File: src/rtl/ahb_fill_sequencer.sv
// AHB-Lite read master that turns one I-cache miss request into a WRAP4 line fill
// or a SINGLE uncached word fetch, and assembles the returned words into a 128-bit line.
module ahb_fill_sequencer (
  input  logic         clk,
  input  logic         rstn,
  // Request side: handshake is valid/ready. A request is taken on the rising
  // edge where req_valid and req_ready are both 1; req_ready is 1 only in IDLE.
  input  logic         req_valid,
  output logic         req_ready,
  input  logic [31:0]  req_addr,
  input  logic         req_wrap,
  // AHB-Lite master
  output logic [31:0]  haddr,
  output logic [1:0]   htrans,
  output logic [2:0]   hburst,
  output logic         hwrite,
  output logic [2:0]   hsize,
  input  logic [31:0]  hrdata,
  input  logic         hready,
  input  logic         hresp,
  // Fill result
  output logic         fill_valid,
  output logic [31:0]  fill_addr,
  output logic [127:0] line_data,
  output logic         fill_err,
  // Debug view of the sequencer state
  output logic [2:0]   dbg_state
);

  localparam logic [1:0] HTRANS_IDLE   = 2'b00;
  localparam logic [1:0] HTRANS_NONSEQ = 2'b10;
  localparam logic [1:0] HTRANS_SEQ    = 2'b11;
  localparam logic [2:0] HBURST_SINGLE = 3'b000;
  localparam logic [2:0] HBURST_WRAP4  = 3'b010;
  localparam logic [2:0] HSIZE_WORD    = 3'b010;

  typedef enum logic [2:0] {
    S_IDLE  = 3'd0,
    S_ADDR  = 3'd1,
    S_BURST = 3'd2,
    S_LAST  = 3'd3,
    S_ERR   = 3'd4,
    S_DONE  = 3'd5
  } state_t;

  state_t         r_state;
  state_t         w_next;
  logic [29:0]    r_word;
  logic           r_wrap;
  logic [1:0]     r_beat;
  logic [1:0]     r_dbeat;
  logic           r_err;
  logic [31:0]    r_fill_addr;
  logic [127:0]   r_line;

  logic           w_accept;
  logic           w_addr_done;
  logic           w_data_phase;
  logic           w_capture;
  logic           w_error;
  logic [1:0]     w_addr_off;
  logic [1:0]     w_data_word;
  logic           w_unused;

  // Byte offset of the request is architecturally ignored.
  assign w_unused = &{1'b0, req_addr[1:0]};

  assign w_accept     = (r_state == S_IDLE) && req_valid;
  assign w_addr_done  = ((r_state == S_ADDR) || (r_state == S_BURST)) && hready;
  // Every BURST or LAST cycle carries the data phase of the previous beat.
  assign w_data_phase = (r_state == S_BURST) || (r_state == S_LAST);
  assign w_capture    = w_data_phase && hready;
  assign w_error      = w_data_phase && hresp && !hready;

  // 2-bit offsets wrap inside the 16-byte line and never carry into bit 4.
  assign w_addr_off  = r_word[1:0] + r_beat;
  assign w_data_word = r_word[1:0] + r_dbeat;

  always_comb begin
    w_next = r_state;
    case (r_state)
      S_IDLE:  if (w_accept) w_next = S_ADDR;
      S_ADDR:  if (hready) w_next = r_wrap ? S_BURST : S_LAST;
      S_BURST: begin
        if (w_error)                     w_next = S_ERR;
        else if (hready && r_beat == 2'd3) w_next = S_LAST;
      end
      S_LAST: begin
        if (w_error)     w_next = S_ERR;
        else if (hready) w_next = S_DONE;
      end
      S_ERR:   if (hready) w_next = S_DONE;
      S_DONE:  w_next = S_IDLE;
      default: w_next = S_IDLE;
    endcase
  end

  always_ff @(posedge clk or negedge rstn) begin
    if (!rstn) begin
      r_state <= S_IDLE;
    end else begin
      r_state <= w_next;
    end
  end

  always_ff @(posedge clk or negedge rstn) begin
    if (!rstn) begin
      r_word      <= '0;
      r_wrap      <= 1'b0;
      r_beat      <= '0;
      r_dbeat     <= '0;
      r_err       <= 1'b0;
      r_fill_addr <= '0;
      r_line      <= '0;
    end else begin
      if (w_accept) begin
        r_word      <= req_addr[31:2];
        r_wrap      <= req_wrap;
        r_beat      <= '0;
        r_dbeat     <= '0;
        r_err       <= 1'b0;
        r_line      <= '0;
        r_fill_addr <= req_wrap ? {req_addr[31:4], 4'b0000} : {req_addr[31:2], 2'b00};
      end else begin
        // Beat 3 stays on the bus through LAST, so the counter saturates there.
        if (w_addr_done && r_wrap && (r_beat != 2'd3)) begin
          r_beat <= r_beat + 2'd1;
        end
        if (w_capture) begin
          r_line[{w_data_word, 5'b00000} +: 32] <= hrdata;
          r_dbeat <= r_dbeat + 2'd1;
        end
        if (w_error) begin
          r_err <= 1'b1;
        end
      end
    end
  end

  always_comb begin
    htrans = HTRANS_IDLE;
    hburst = HBURST_SINGLE;
    case (r_state)
      S_ADDR:  htrans = HTRANS_NONSEQ;
      S_BURST: htrans = HTRANS_SEQ;
      default: htrans = HTRANS_IDLE;
    endcase
    if (((r_state == S_ADDR) || (r_state == S_BURST) || (r_state == S_LAST)) && r_wrap) begin
      hburst = HBURST_WRAP4;
    end
  end

  assign haddr      = {r_word[29:2], w_addr_off, 2'b00};
  assign hwrite     = 1'b0;
  assign hsize      = HSIZE_WORD;
  assign req_ready  = (r_state == S_IDLE);
  assign fill_valid = (r_state == S_DONE);
  assign fill_err   = (r_state == S_DONE) && r_err;
  assign fill_addr  = r_fill_addr;
  assign line_data  = r_line;
  assign dbg_state  = r_state;

endmodule

File: config.mk
export PLATFORM = asap7
export DESIGN_NAME = ahb_fill_sequencer
export DESIGN_NICKNAME = d
export VERILOG_FILES = /design/src/rtl/ahb_fill_sequencer.sv
export SDC_FILE = /design/constraint.sdc
export NUM_CORES = 1
export LEC_CHECK = 0
export BUFFER_PORTS_ARGS = -buffer_cell BUFx2_ASAP7_75t_R
export CORE_ASPECT_RATIO = 1.1
export CORE_UTILIZATION = 30
export CORNER = BC
export CTS_CLUSTER_SIZE = 30
export DETAILED_ROUTE_END_ITERATION = 12
export PLACE_DENSITY = 0.55
export SETUP_SLACK_MARGIN = 40.0
export SLEW_MARGIN = 20
export SYNTH_ARGS = -nofsm -noshare
export SYNTH_HDL_FRONTEND = slang
export SYNTH_SLANG_ARGS = --single-unit
File: constraint.sdc
# times in ps, capacitances in fF
create_clock -name clk -period 230 [get_ports clk]
set_clock_uncertainty 15 [all_clocks]
set_input_delay 57.5 -clock clk [delete_from_list [all_inputs] [get_ports clk]]
set_output_delay 57.5 -clock clk [all_outputs]
set_load 5 [all_outputs]
==> results of run 1 <==
power by group through the flow:
stage                     combinational (mW)  sequential [mW]  clock, mW
after floorplan                         3.26             1.83          0
after global routing                    5.99             1.86       1.02
after global placement                  4.07             1.85          0
after CTS                               5.33             1.84      0.984
final                                   5.80             1.84      0.970
after detailed placement                4.08             1.86          0
stage by stage:
stage,std cells,setup TNS (ps),instance area (µm²)
after floorplan,1027,0,128.0
after global placement,1367,0,146.9
after detailed placement,1367,0,146.9
after CTS,1589,-465.0,178.4
after global routing,1659,-1540,187.3
final,1659,-779.5,187.3
routing by layer:
metal	part of all wire	track usage	wire [µm]	vias to the layer above
M1	-	-	-	3799
M2	0.36	0.2088	1413	5802
M3	0.49	0.1900	1882	725
M4	0.12	0.04418	466	137
M5	0.030	0.02515	116	0
M6	0	0	0	0
M7	0	0	0	-
critical path, cell delays in order (launching register included):
cell	delay (ps)
DFFASRHQNx1	51
BUFx6f	21
XOR2x2	25
AND2x4	14
BUFx6f	13
layout make-up:
class                           instances  area, µm²
Timing Repair Buffer                  573      59.31
Clock buffer                           25      4.476
Tie cell                              179      7.829
Tap cell                              154      4.491
Inverter                              168      8.004
Sequential cell                       169      64.06
Clock inverter                          5     0.4374
Fill cell                            1971      207.9
Multi-Input combinational cell        386      38.68
state kept, by name (all words and copies together) (netlist names):
| name | cells |
|---|---|
| line_data | 128 |
| r_word | 29 |
| dbg_state | 3 |
| fill_addr | 3 |
| r_beat | 2 |
| r_dbeat | 2 |
| r_err | 1 |
| r_wrap | 1 |
cells by family after synthesis:
| logic type | after synthesis | share of synthesized area |
|---|---|---|
| flops | 169 | 0.5344 |
| buf+inv | 295 | 0.1496 |
| simple gates | 133 | 0.09937 |
| xor+xnor | 9 | 0.01216 |
| other cells | 2 | 0.0007297 |
| compound gates | 242 | 0.2037 |
timing repair:
item	4_1_cts	5_1_grt
hold endpoints to repair	166	2
setup endpoints to repair	360	365
resized for setup	429	91
pin swaps	126	61
gates cloned	31	5
setup buffers	95	63
hold buffers	66	2
placed cells by master (no fill, tap or decap), types with 7 or more instances in the layout:
master       Yosys  routed
BUFx6f          14     139
TIEHIx1          1     170
BUFx10           0      16
AND3x1         103     102
AO21x1         103     103
NAND2x2          2       7
INVx1          165     133
AO21x2          60      60
BUFx12f          0      17
BUFx3           15     280
BUFx2           97     138
OA211x2         64      64
DFFASRHQNx1    169     169
INVx2            3      31
TIELOx1          1       9
final timing paths:
kind                               from       endpoint
max in group asynchronous          rstn   line_data[0]
max                        dbg_state[1]      htrans[1]
min in group asynchronous          rstn  line_data[56]
min reg2reg                       r_err          r_err
min                          hrdata[20]  line_data[20]
max reg2reg                dbg_state[1]  line_data[95]
==> results by group, run 1 <==
Run status
  – Status: finished, violations left
  – Failing checks: setup timing

Timing
  – Fmax: 3765 MHz
  – Final worst slack: -35.62 ps
  – RSZ-0062 raised after global routing: true
  – Endpoints failing hold: 0
  – Fin crit share: 1.155
  – Tmin final: 265.6 ps
  – Fin Hold WS: 5.499 ps
  – Worst Tran Pin Value: 165.8 ps
  – Max-slew violations: 0
  – Final Setup Violations: 123
  – Worst rel slew slack: 0.4819

Clocking
  – Max Root-Sink Buffers: 2
  – Sink Count: 169
  – Clock transition at path regs: 13 ps
  – Worst skew pair latency: 66 ps
  – H-tree depth: 4
  – CTS tree: done
  – Root Buffer: BUFx4
  – Inserted Clock Buffers: 17

Critical path
  – Crit path DAT: 193 ps
  – CP required: 158 ps
  – Critical path fanouts, max: 7
  – Worst R2R Setup Slack: -11 ps
  – CP Launch Type: flop
  – Worst Setup End Kind: output pin
  – FF-to-FF path depth: 10
  – WS Path Type: flop to output pin

Power
  – Tot Pwr: 8.609 mW
  – Net load switching power: 3.347 mW
  – Leakage: 114.9 nW
  – Clock share of power: 0.113
  – Cell internal pwr: 5.262 mW
  – Flop pwr share: 0.214
  – Max VDD drop: 0.009068 V
  – Power density over cell area: 45,970 mW/mm²
  – Comb pwr share: 0.673
  – Sw frac: 0.3888

Die
  – Die height: 22.97 µm
  – Die Area: 483.6 µm²
  – # rows: 77
  – Starting Density: 0.3034
  – Die W: 21.06 µm
  – IO Count: 277
  – CORE AREA: 395.2 µm²

Cells and area
  – Final core utilization: 0.4740
  – Nets: 1,564
  – Area delta synth->final: 56.24%
  – Diode count: 0
  – Layout cell share with drive strength beyond 1: 0.5289

Drt
  – TritonRoute pass-1 iters: 4
  – Detailed Route WL: 3877 µm
  – Wirelength per Cell: 2.337 µm
  – Routed via count: 10,460
  – Vias/cell: 6.307
  – Residual DRC: 0
  – Detailed Route Iter0 Violations: 154
  – ANT nets after route: 0

Yosys
  – Dominant cells by area after synthesis: DFFASRHQNx1, AND3x1, AO21x1
  – Seq/Total Area, Yosys: 0.5344
  – Post-synth ARST share: 1.000
  – Share of the synthesized area in the top cell type: 0.5344
  – Yosys warns: 1
  – #FFs+latches synth: 169
  – Most numerous cell in the Yosys netlist: DFFASRHQNx1
  – Mapped Cells: 850
  – Top FF cell, synth: DFFASRHQNx1
  – Yosys top cell by area: DFFASRHQNx1
  – Post-Syn Area: 119.9 µm²
  – Syn avg cell area: 0.1410 µm²
  – Yosys cell types: 31
  – Synth cell count leaders: DFFASRHQNx1, INVx1, AND3x1, AO21x1, BUFx2

Global routing
  – Tot GR Track Use: 0.09524
  – Total gr overflow: 0
  – Global-route wire length before repair: 5607 µm
  – Largest net degree at the start of global routing: 63
  – Vias in the first global route: 9,613

Placed design
  – Place WS: 3.395 ps
  – Number of port buffers: 264
  – DPL Wire Length: 2326 µm
  – GPL Wtd Cong: 0.5607

Min path
  – Hold path cells: 3
  – Hold WC Path Type: primary input to flop

Flow run
  – Max cap viols: 0
Power figures use the tool's default switching activity.
==> run 2: changes to the inputs <==
- clock period: 230 -> 253 ps (I/O delays scaled with it)
==> results by group, run 2 (synthesis results as in run 1) <==
Drt
  – TritonRoute pass-1 iters: 4 (unchanged)
  – Detailed Route WL: 3604 µm (was 3877 µm)
  – ANT nets after route: 0 (unchanged)
  – Detailed Route Iter0 Violations: 210 (was 154)
  – Vias/cell: 6.381 (was 6.307)
  – Wirelength per Cell: 2.250 µm (was 2.337 µm)
  – Routed via count: 10,220 (was 10,460)
  – Residual DRC: 0 (unchanged)

Timing
  – Tmin final: 264.3 ps
  – RSZ-0062 raised after global routing: true (unchanged)
  – Endpoints failing hold: 0 (unchanged)
  – Final worst slack: -11.30 ps (was -35.62 ps)
  – Fmax: 3784 MHz
  – Max-slew violations: 0 (unchanged)
  – Worst rel slew slack: 0.7344 (was 0.4819)
  – Setup TNS: -49.98 ps (was -779.5 ps)
  – Worst Tran Pin Value: 85.00 ps (was 165.8 ps)
  – Final Setup Violations: 7 (was 123)
  – Fin Hold WS: 4.679 ps (was 5.499 ps)
  – Fin crit share: 1.045

Run status
  – Failing checks: setup timing (unchanged)
  – Status: finished, violations left (unchanged)

Critical path
  – Crit path top cell by count: BUFx3 (was BUFx6f)
  – Critical path fanouts, max: 5 (was 7)
  – WS Path Type: flop to output pin (unchanged)
  – CP required: 175 ps (was 158 ps)
  – Largest stage delay on the critical path: 44 ps (was 51 ps)
  – Stages on the worst setup path: 4 (unchanged)
  – Worst Setup End Kind: output pin (unchanged)
  – CP Launch Type: flop (unchanged)
  – Crit path buf inv count: 2 (unchanged)
  – Crit path DAT: 186 ps (was 193 ps)
  – Slowest CP cell: DFFASRHQNx1 (unchanged)
  – CP cell instances: BUFx3, NAND2x1, AND3x1, BUFx3 (was BUFx6f, XOR2x2, AND2x4, BUFx6f)
  – CP top delay family: flip-flops (unchanged)
  – FF-to-FF path depth: 7 (was 10)

Flow run
  – Max cap viols: 0 (unchanged)

Cells and area
  – Finished layout cell area: 179.0 µm² (was 187.3 µm²)
  – Diode count: 0 (unchanged)
  – Layout cell share with drive strength beyond 1: 0.5124 (was 0.5289)
  – Commonest non-fill, non-tap cells in the layout: BUFx3, TIEHIx1, DFFASRHQNx1 (unchanged)
  – Largest register FFs: 128 (unchanged)
  – Most common cell after layout, fill and taps aside: BUFx3 (unchanged)
  – Nets: 1,505 (was 1,564)
  – Area delta synth->final: 49.29% (was 56.24%)

Clocking
  – Max Root-Sink Buffers: 2 (unchanged)
  – Clock transition at path regs: 13 ps (about the same)
  – Worst skew pair latency: 64 ps (was 66 ps)
  – CTS tree: done (unchanged)
  – Inserted Clock Buffers: 17 (unchanged)
  – Sink Count: 169 (unchanged)
  – Root Buffer: BUFx4 (unchanged)
  – H-tree depth: 4 (unchanged)

Power
  – Tot Pwr: 7.475 mW (was 8.609 mW)
  – Power density over cell area: 41,770 mW/mm² (was 45,970 mW/mm²)
  – Leakage: 104.4 nW (was 114.9 nW)
  – Max VDD drop: 0.009082 V (was 0.009068 V)

Placed design
  – DPL Wire Length: 2252 µm (was 2326 µm)
  – Placed cell area: 145.2 µm² (was 146.9 µm²)
  – GPL Wtd Cong: 0.5461 (was 0.5607)
  – Number of port buffers: 264 (unchanged)

Global routing
  – Largest net degree at the start of global routing: 47 (was 63)
  – Global-route wire length before repair: 5077 µm (was 5607 µm)
  – Vias in the first global route: 9,085 (was 9,613)
  – Total gr overflow: 0 (unchanged)
  – Tot GR Track Use: 0.08513 (was 0.09524)

Die
  – Starting Density: 0.3034 (unchanged)
  – # rows: 77 (unchanged)
  – Die W: 21.06 µm (unchanged)
  – IO Count: 277 (unchanged)
  – Die Area: 483.6 µm² (unchanged)
  – Die height: 22.97 µm (unchanged)
  – CORE AREA: 395.2 µm² (unchanged)

Min path
  – Hold path cells: 3 (unchanged)
  – Hold WC Path Type: primary input to flop (unchanged)
-- run 2: final cells by class --
type | instances | area [µm²]
fill | 1958 | 216.2
sequential | 169 | 64.06
timing repair buffer | 515 | 51.10
multi-input combinational | 385 | 38.32
inverter | 168 | 7.975
tie | 179 | 7.829
clock buffer | 24 | 4.505
tap | 154 | 4.491
clock inverter | 8 | 0.6853
-- run 2: where the power goes --
group / switching [mW] / internal [mW]
logic: 2.40 / 2.49
registers: 0.164 / 1.51
clock network: 0.398 / 0.508
-- run 2: path summary, 6_finish.rpt --
kind	startpoint	end	slack, ps
setup / recovery	dbg_state[1]	hburst[1]	-11
hold / removal	req_addr[7]	r_word[5]	5
setup reg to reg	r_word[1]	line_data[21]	26
hold reg to reg	r_err	r_err	26
max in group asynchronous	rstn	line_data[86]	140
min in group asynchronous	rstn	line_data[99]	14
-- run 2: repair_timing --
| item | in CTS | in global routing |
|---|---|---|
| pin swaps | 50 | 63 |
| hold endpoints to repair | 65 | 35 |
| setup endpoints to repair | 310 | 345 |
| resized for setup | 335 | 134 |
| setup buffers | 72 | 62 |
| hold buffers | 29 | 26 |
| cloned | 9 | 14 |
-- run 2: layer usage --
layer  vias to the layer above  track usage  wire length [µm]
M7                           -            0                 0
M6                           0            0                 0
M5                           0      0.02540               118
M4                         143      0.04189               461
M3                         767       0.1619              1726
M2                        5631       0.1918              1298
M1                        3681            -                 -
-- run 2: per-stage QoR --
stage / utilization / setup WS, ps / std cells
3_3_place_gp: 0.3674 / 16.36 / 1358
5_1_grt: 0.4529 / -20.02 / 1602
6_report: 0.4529 / -11.30 / 1602
2_1_floorplan: - / 33.35 / 1027
4_1_cts: 0.4207 / -16.10 / 1500
3_5_place_dp: 0.3674 / 14.59 / 1358
-- run 2: worst register-to-register path: cells and delay by family (launching register included) --
family / cells / stage delay (ps)
AOI/OAI and AO/OA: 1 / 12
buffers and inverters: 2 / 41
DFF: 1 / 45
and+or+nand+nor: 2 / 41
xor gates and xnor gates: 2 / 56
==> run 3: changes to the inputs <==
- GPL_TIMING_DRIVEN: default -> 0
- clock period: 253 -> 270 ps (I/O delays scaled with it)
==> results by group, run 3 (synthesis results as in run 1) <==
Cells and area
  – Layout cell share with drive strength beyond 1: 0.4747 (was 0.5124)
  – Filler Cell Count: 2,056 (was 1,958)
  – Commonest non-fill, non-tap cells in the layout: BUFx2, TIEHIx1, DFFASRHQNx1 (was BUFx3, TIEHIx1, DFFASRHQNx1)
  – Area delta synth->final: 39.82% (was 49.29%)
  – Most common cell after layout, fill and taps aside: BUFx2 (was BUFx3)
  – Non-filler cells, final: 1,515 (was 1,602)
  – Nets: 1,420 (was 1,505)
  – Finished layout cell area: 167.6 µm² (was 179.0 µm²)
  – Diode count: 0 (unchanged)
  – Largest register FFs: 128 (unchanged)

Die
  – IO Count: 277 (unchanged)
  – Die Area: 483.6 µm² (unchanged)
  – Starting Density: 0.3034 (unchanged)
  – # rows: 77 (unchanged)
  – CORE AREA: 395.2 µm² (unchanged)
  – Die height: 22.97 µm (unchanged)
  – Die W: 21.06 µm (unchanged)

Critical path
  – CP required: 188 ps (was 175 ps)
  – Slowest CP cell: DFFASRHQNx1 (unchanged)
  – Critical path fanouts, max: 6 (was 5)
  – WS Path Type: flop to output pin (unchanged)
  – CP cell instances: BUFx6f, INVx6, NAND2x2, OR3x1, INVx1, BUFx3 (was BUFx3, NAND2x1, AND3x1, BUFx3)
  – Largest stage delay on the critical path: 42 ps (was 44 ps)
  – Worst Setup End Kind: output pin (unchanged)
  – CP Launch Type: flop (unchanged)
  – Crit path DAT: 187 ps (was 186 ps)

Timing
  – Setup TNS: 0 ps (was -49.98 ps)
  – Endpoints failing hold: 0 (unchanged)
  – Final Setup Violations: 0 (was 7)
  – Fin crit share: 0.9967
  – Worst Tran Pin Value: 144.5 ps (was 85.00 ps)
  – RSZ-0062 raised after global routing: true (unchanged)
  – Fmax: 3716 MHz
  – Max-slew violations: 0 (unchanged)
  – Worst rel slew slack: 0.5485 (was 0.7344)
  – Tmin final: 269.1 ps

Power
  – Power density over cell area: 39,330 mW/mm² (was 41,770 mW/mm²)
  – Sw frac: 0.4098 (was 0.3960)
  – Max VDD drop: 0.006921 V (was 0.009082 V)
  – Cell internal pwr: 3.891 mW (was 4.515 mW)
  – Flop pwr share: 0.237 (was 0.224)
  – Leakage: 90.20 nW (was 104.4 nW)
  – Net load switching power: 2.701 mW (was 2.960 mW)
  – Clock share of power: 0.123 (was 0.121)
  – Comb pwr share: 0.640 (was 0.654)
  – Tot Pwr: 6.592 mW (was 7.475 mW)

Global routing
  – Largest net degree at the start of global routing: 61 (was 47)
  – Grt M2 use: 0.1856 (was 0.1918)
  – Vias in the first global route: 8,815 (was 9,085)
  – Global-route wire length before repair: 5086 µm (was 5077 µm)
  – GRT M3 Usage: 0.1732 (was 0.1619)
  – M4 global-route usage: 0.04165 (was 0.04189)
  – Global route hottest layer: M2 (unchanged)
  – Tot GR Track Use: 0.08634 (was 0.08513)
  – Total gr overflow: 0 (unchanged)

Placed design
  – DPL Wire Length: 2545 µm (was 2252 µm)
  – Placed cell area: 152.0 µm² (was 145.2 µm²)
  – GPL Wtd Cong: 0.5608 (was 0.5461)
  – Number of port buffers: 263 (was 264)
  – Placed Cells incl. Taps: 1,446 (was 1,358)

Clocking
  – CTS tree: done (unchanged)
  – Root Buffer: BUFx4 (unchanged)
  – Clock transition at path regs: 16 ps (was 13 ps)
  – Max Root-Sink Buffers: 2 (unchanged)
  – H-tree depth: 4 (unchanged)
  – Worst skew pair latency: 63 ps (was 64 ps)
  – Inserted Clock Buffers: 17 (unchanged)
  – Sink Count: 169 (unchanged)

Flow run
  – Max cap viols: 0 (unchanged)

Drt
  – Wirelength per Cell: 2.309 µm (was 2.250 µm)
  – Routed via count: 9,657 (was 10,220)
  – Vias/cell: 6.374 (was 6.381)
  – Detailed Route Iter0 Violations: 182 (was 210)
  – TritonRoute pass-1 iters: 4 (unchanged)
  – ANT nets after route: 0 (unchanged)
  – Detailed Route WL: 3498 µm (was 3604 µm)
  – Residual DRC: 0 (unchanged)

Run status
  – Status: finished, final reports clean (was finished, violations left)

Min path
  – Hold WC Path Type: primary input to flop (unchanged)
==> run 3: changes by cell type in the layout (fill, tap and decap cells not counted), sizes merged <==
| cell | previous run | this run |
|---|---|---|
| INV | 176 | 177 |
| BUF | 539 | 451 |
==> run 3: area by class of cell <==
class,count,area (µm²),share of cell area
buffer,127,11.75,0.07011
clock buffer,21,4.082,0.02436
clock inverter,9,0.7727,0.004610
inverter,168,7.888,0.04706
multi-input combinational,385,38.37,0.2289
sequential,169,64.06,0.3822
tap,154,4.491,0.02679
tie,179,7.829,0.04671
timing repair buffer,303,28.36,0.1692
==> run 3: power by group through the flow <==
stage               Clock, mW  Combinational, mW  Sequential (mW)
finish                  0.813               4.22             1.56
global route            0.857               4.37             1.58
CTS                     0.827               4.18             1.56
detailed placement          0               3.63             1.57
global placement            0               3.61             1.58
floorplan                   0               2.76             1.56
==> run 3: worst paths after layout <==
kind,startpoint,to,slack [ps],depth (start not counted)
worst min-delay path,hrdata[7],line_data[7],6,2
worst min register to register,r_err,r_err,25,1
worst max-delay path,dbg_state[0],fill_err,0.9,6
worst max register to register,r_word[0],line_data[29],30,9
min in group asynchronous,rstn,line_data[2],12,3
max in group asynchronous,rstn,r_word[2],104,5
==> run 3: routing by layer <==
layer / vias up / routed length [µm]
M7: - / 0
M3: 662 / 1709
M6: 0 / 0
M4: 141 / 409
M1: 3509 / -
M2: 5345 / 1270
M5: 0 / 109
==> run 3: critical path: cells and delay by family (launching register included) <==
family	cells	cell delay (ps)
simple gates	2	29
buf+inv	4	49
flops	1	42
==> run 3: metrics by stage <==
stage | worst slack (ps) | utilization | hold slack, ps
2_1_floorplan | 41.27 | - | 22.42
3_3_place_gp | -41.73 | 0.3828 | 24.64
3_5_place_dp | 24.04 | 0.3846 | 25.19
4_1_cts | -2.537 | 0.4203 | 1.874
5_1_grt | -9.767 | 0.4241 | 0.05573
6_report | 0.9027 | 0.4241 | 5.633
==> run 3: repair_timing <==
item | in CTS | in global routing
pin swaps | 16 | 9
setup buffers | 22 | 5
endpoints found under the setup margin | 91 | 182
resized for setup | 302 | 27
endpoints found under the hold margin | 14 | 4
hold buffers | 3 | 2
cloned | 3 | 4
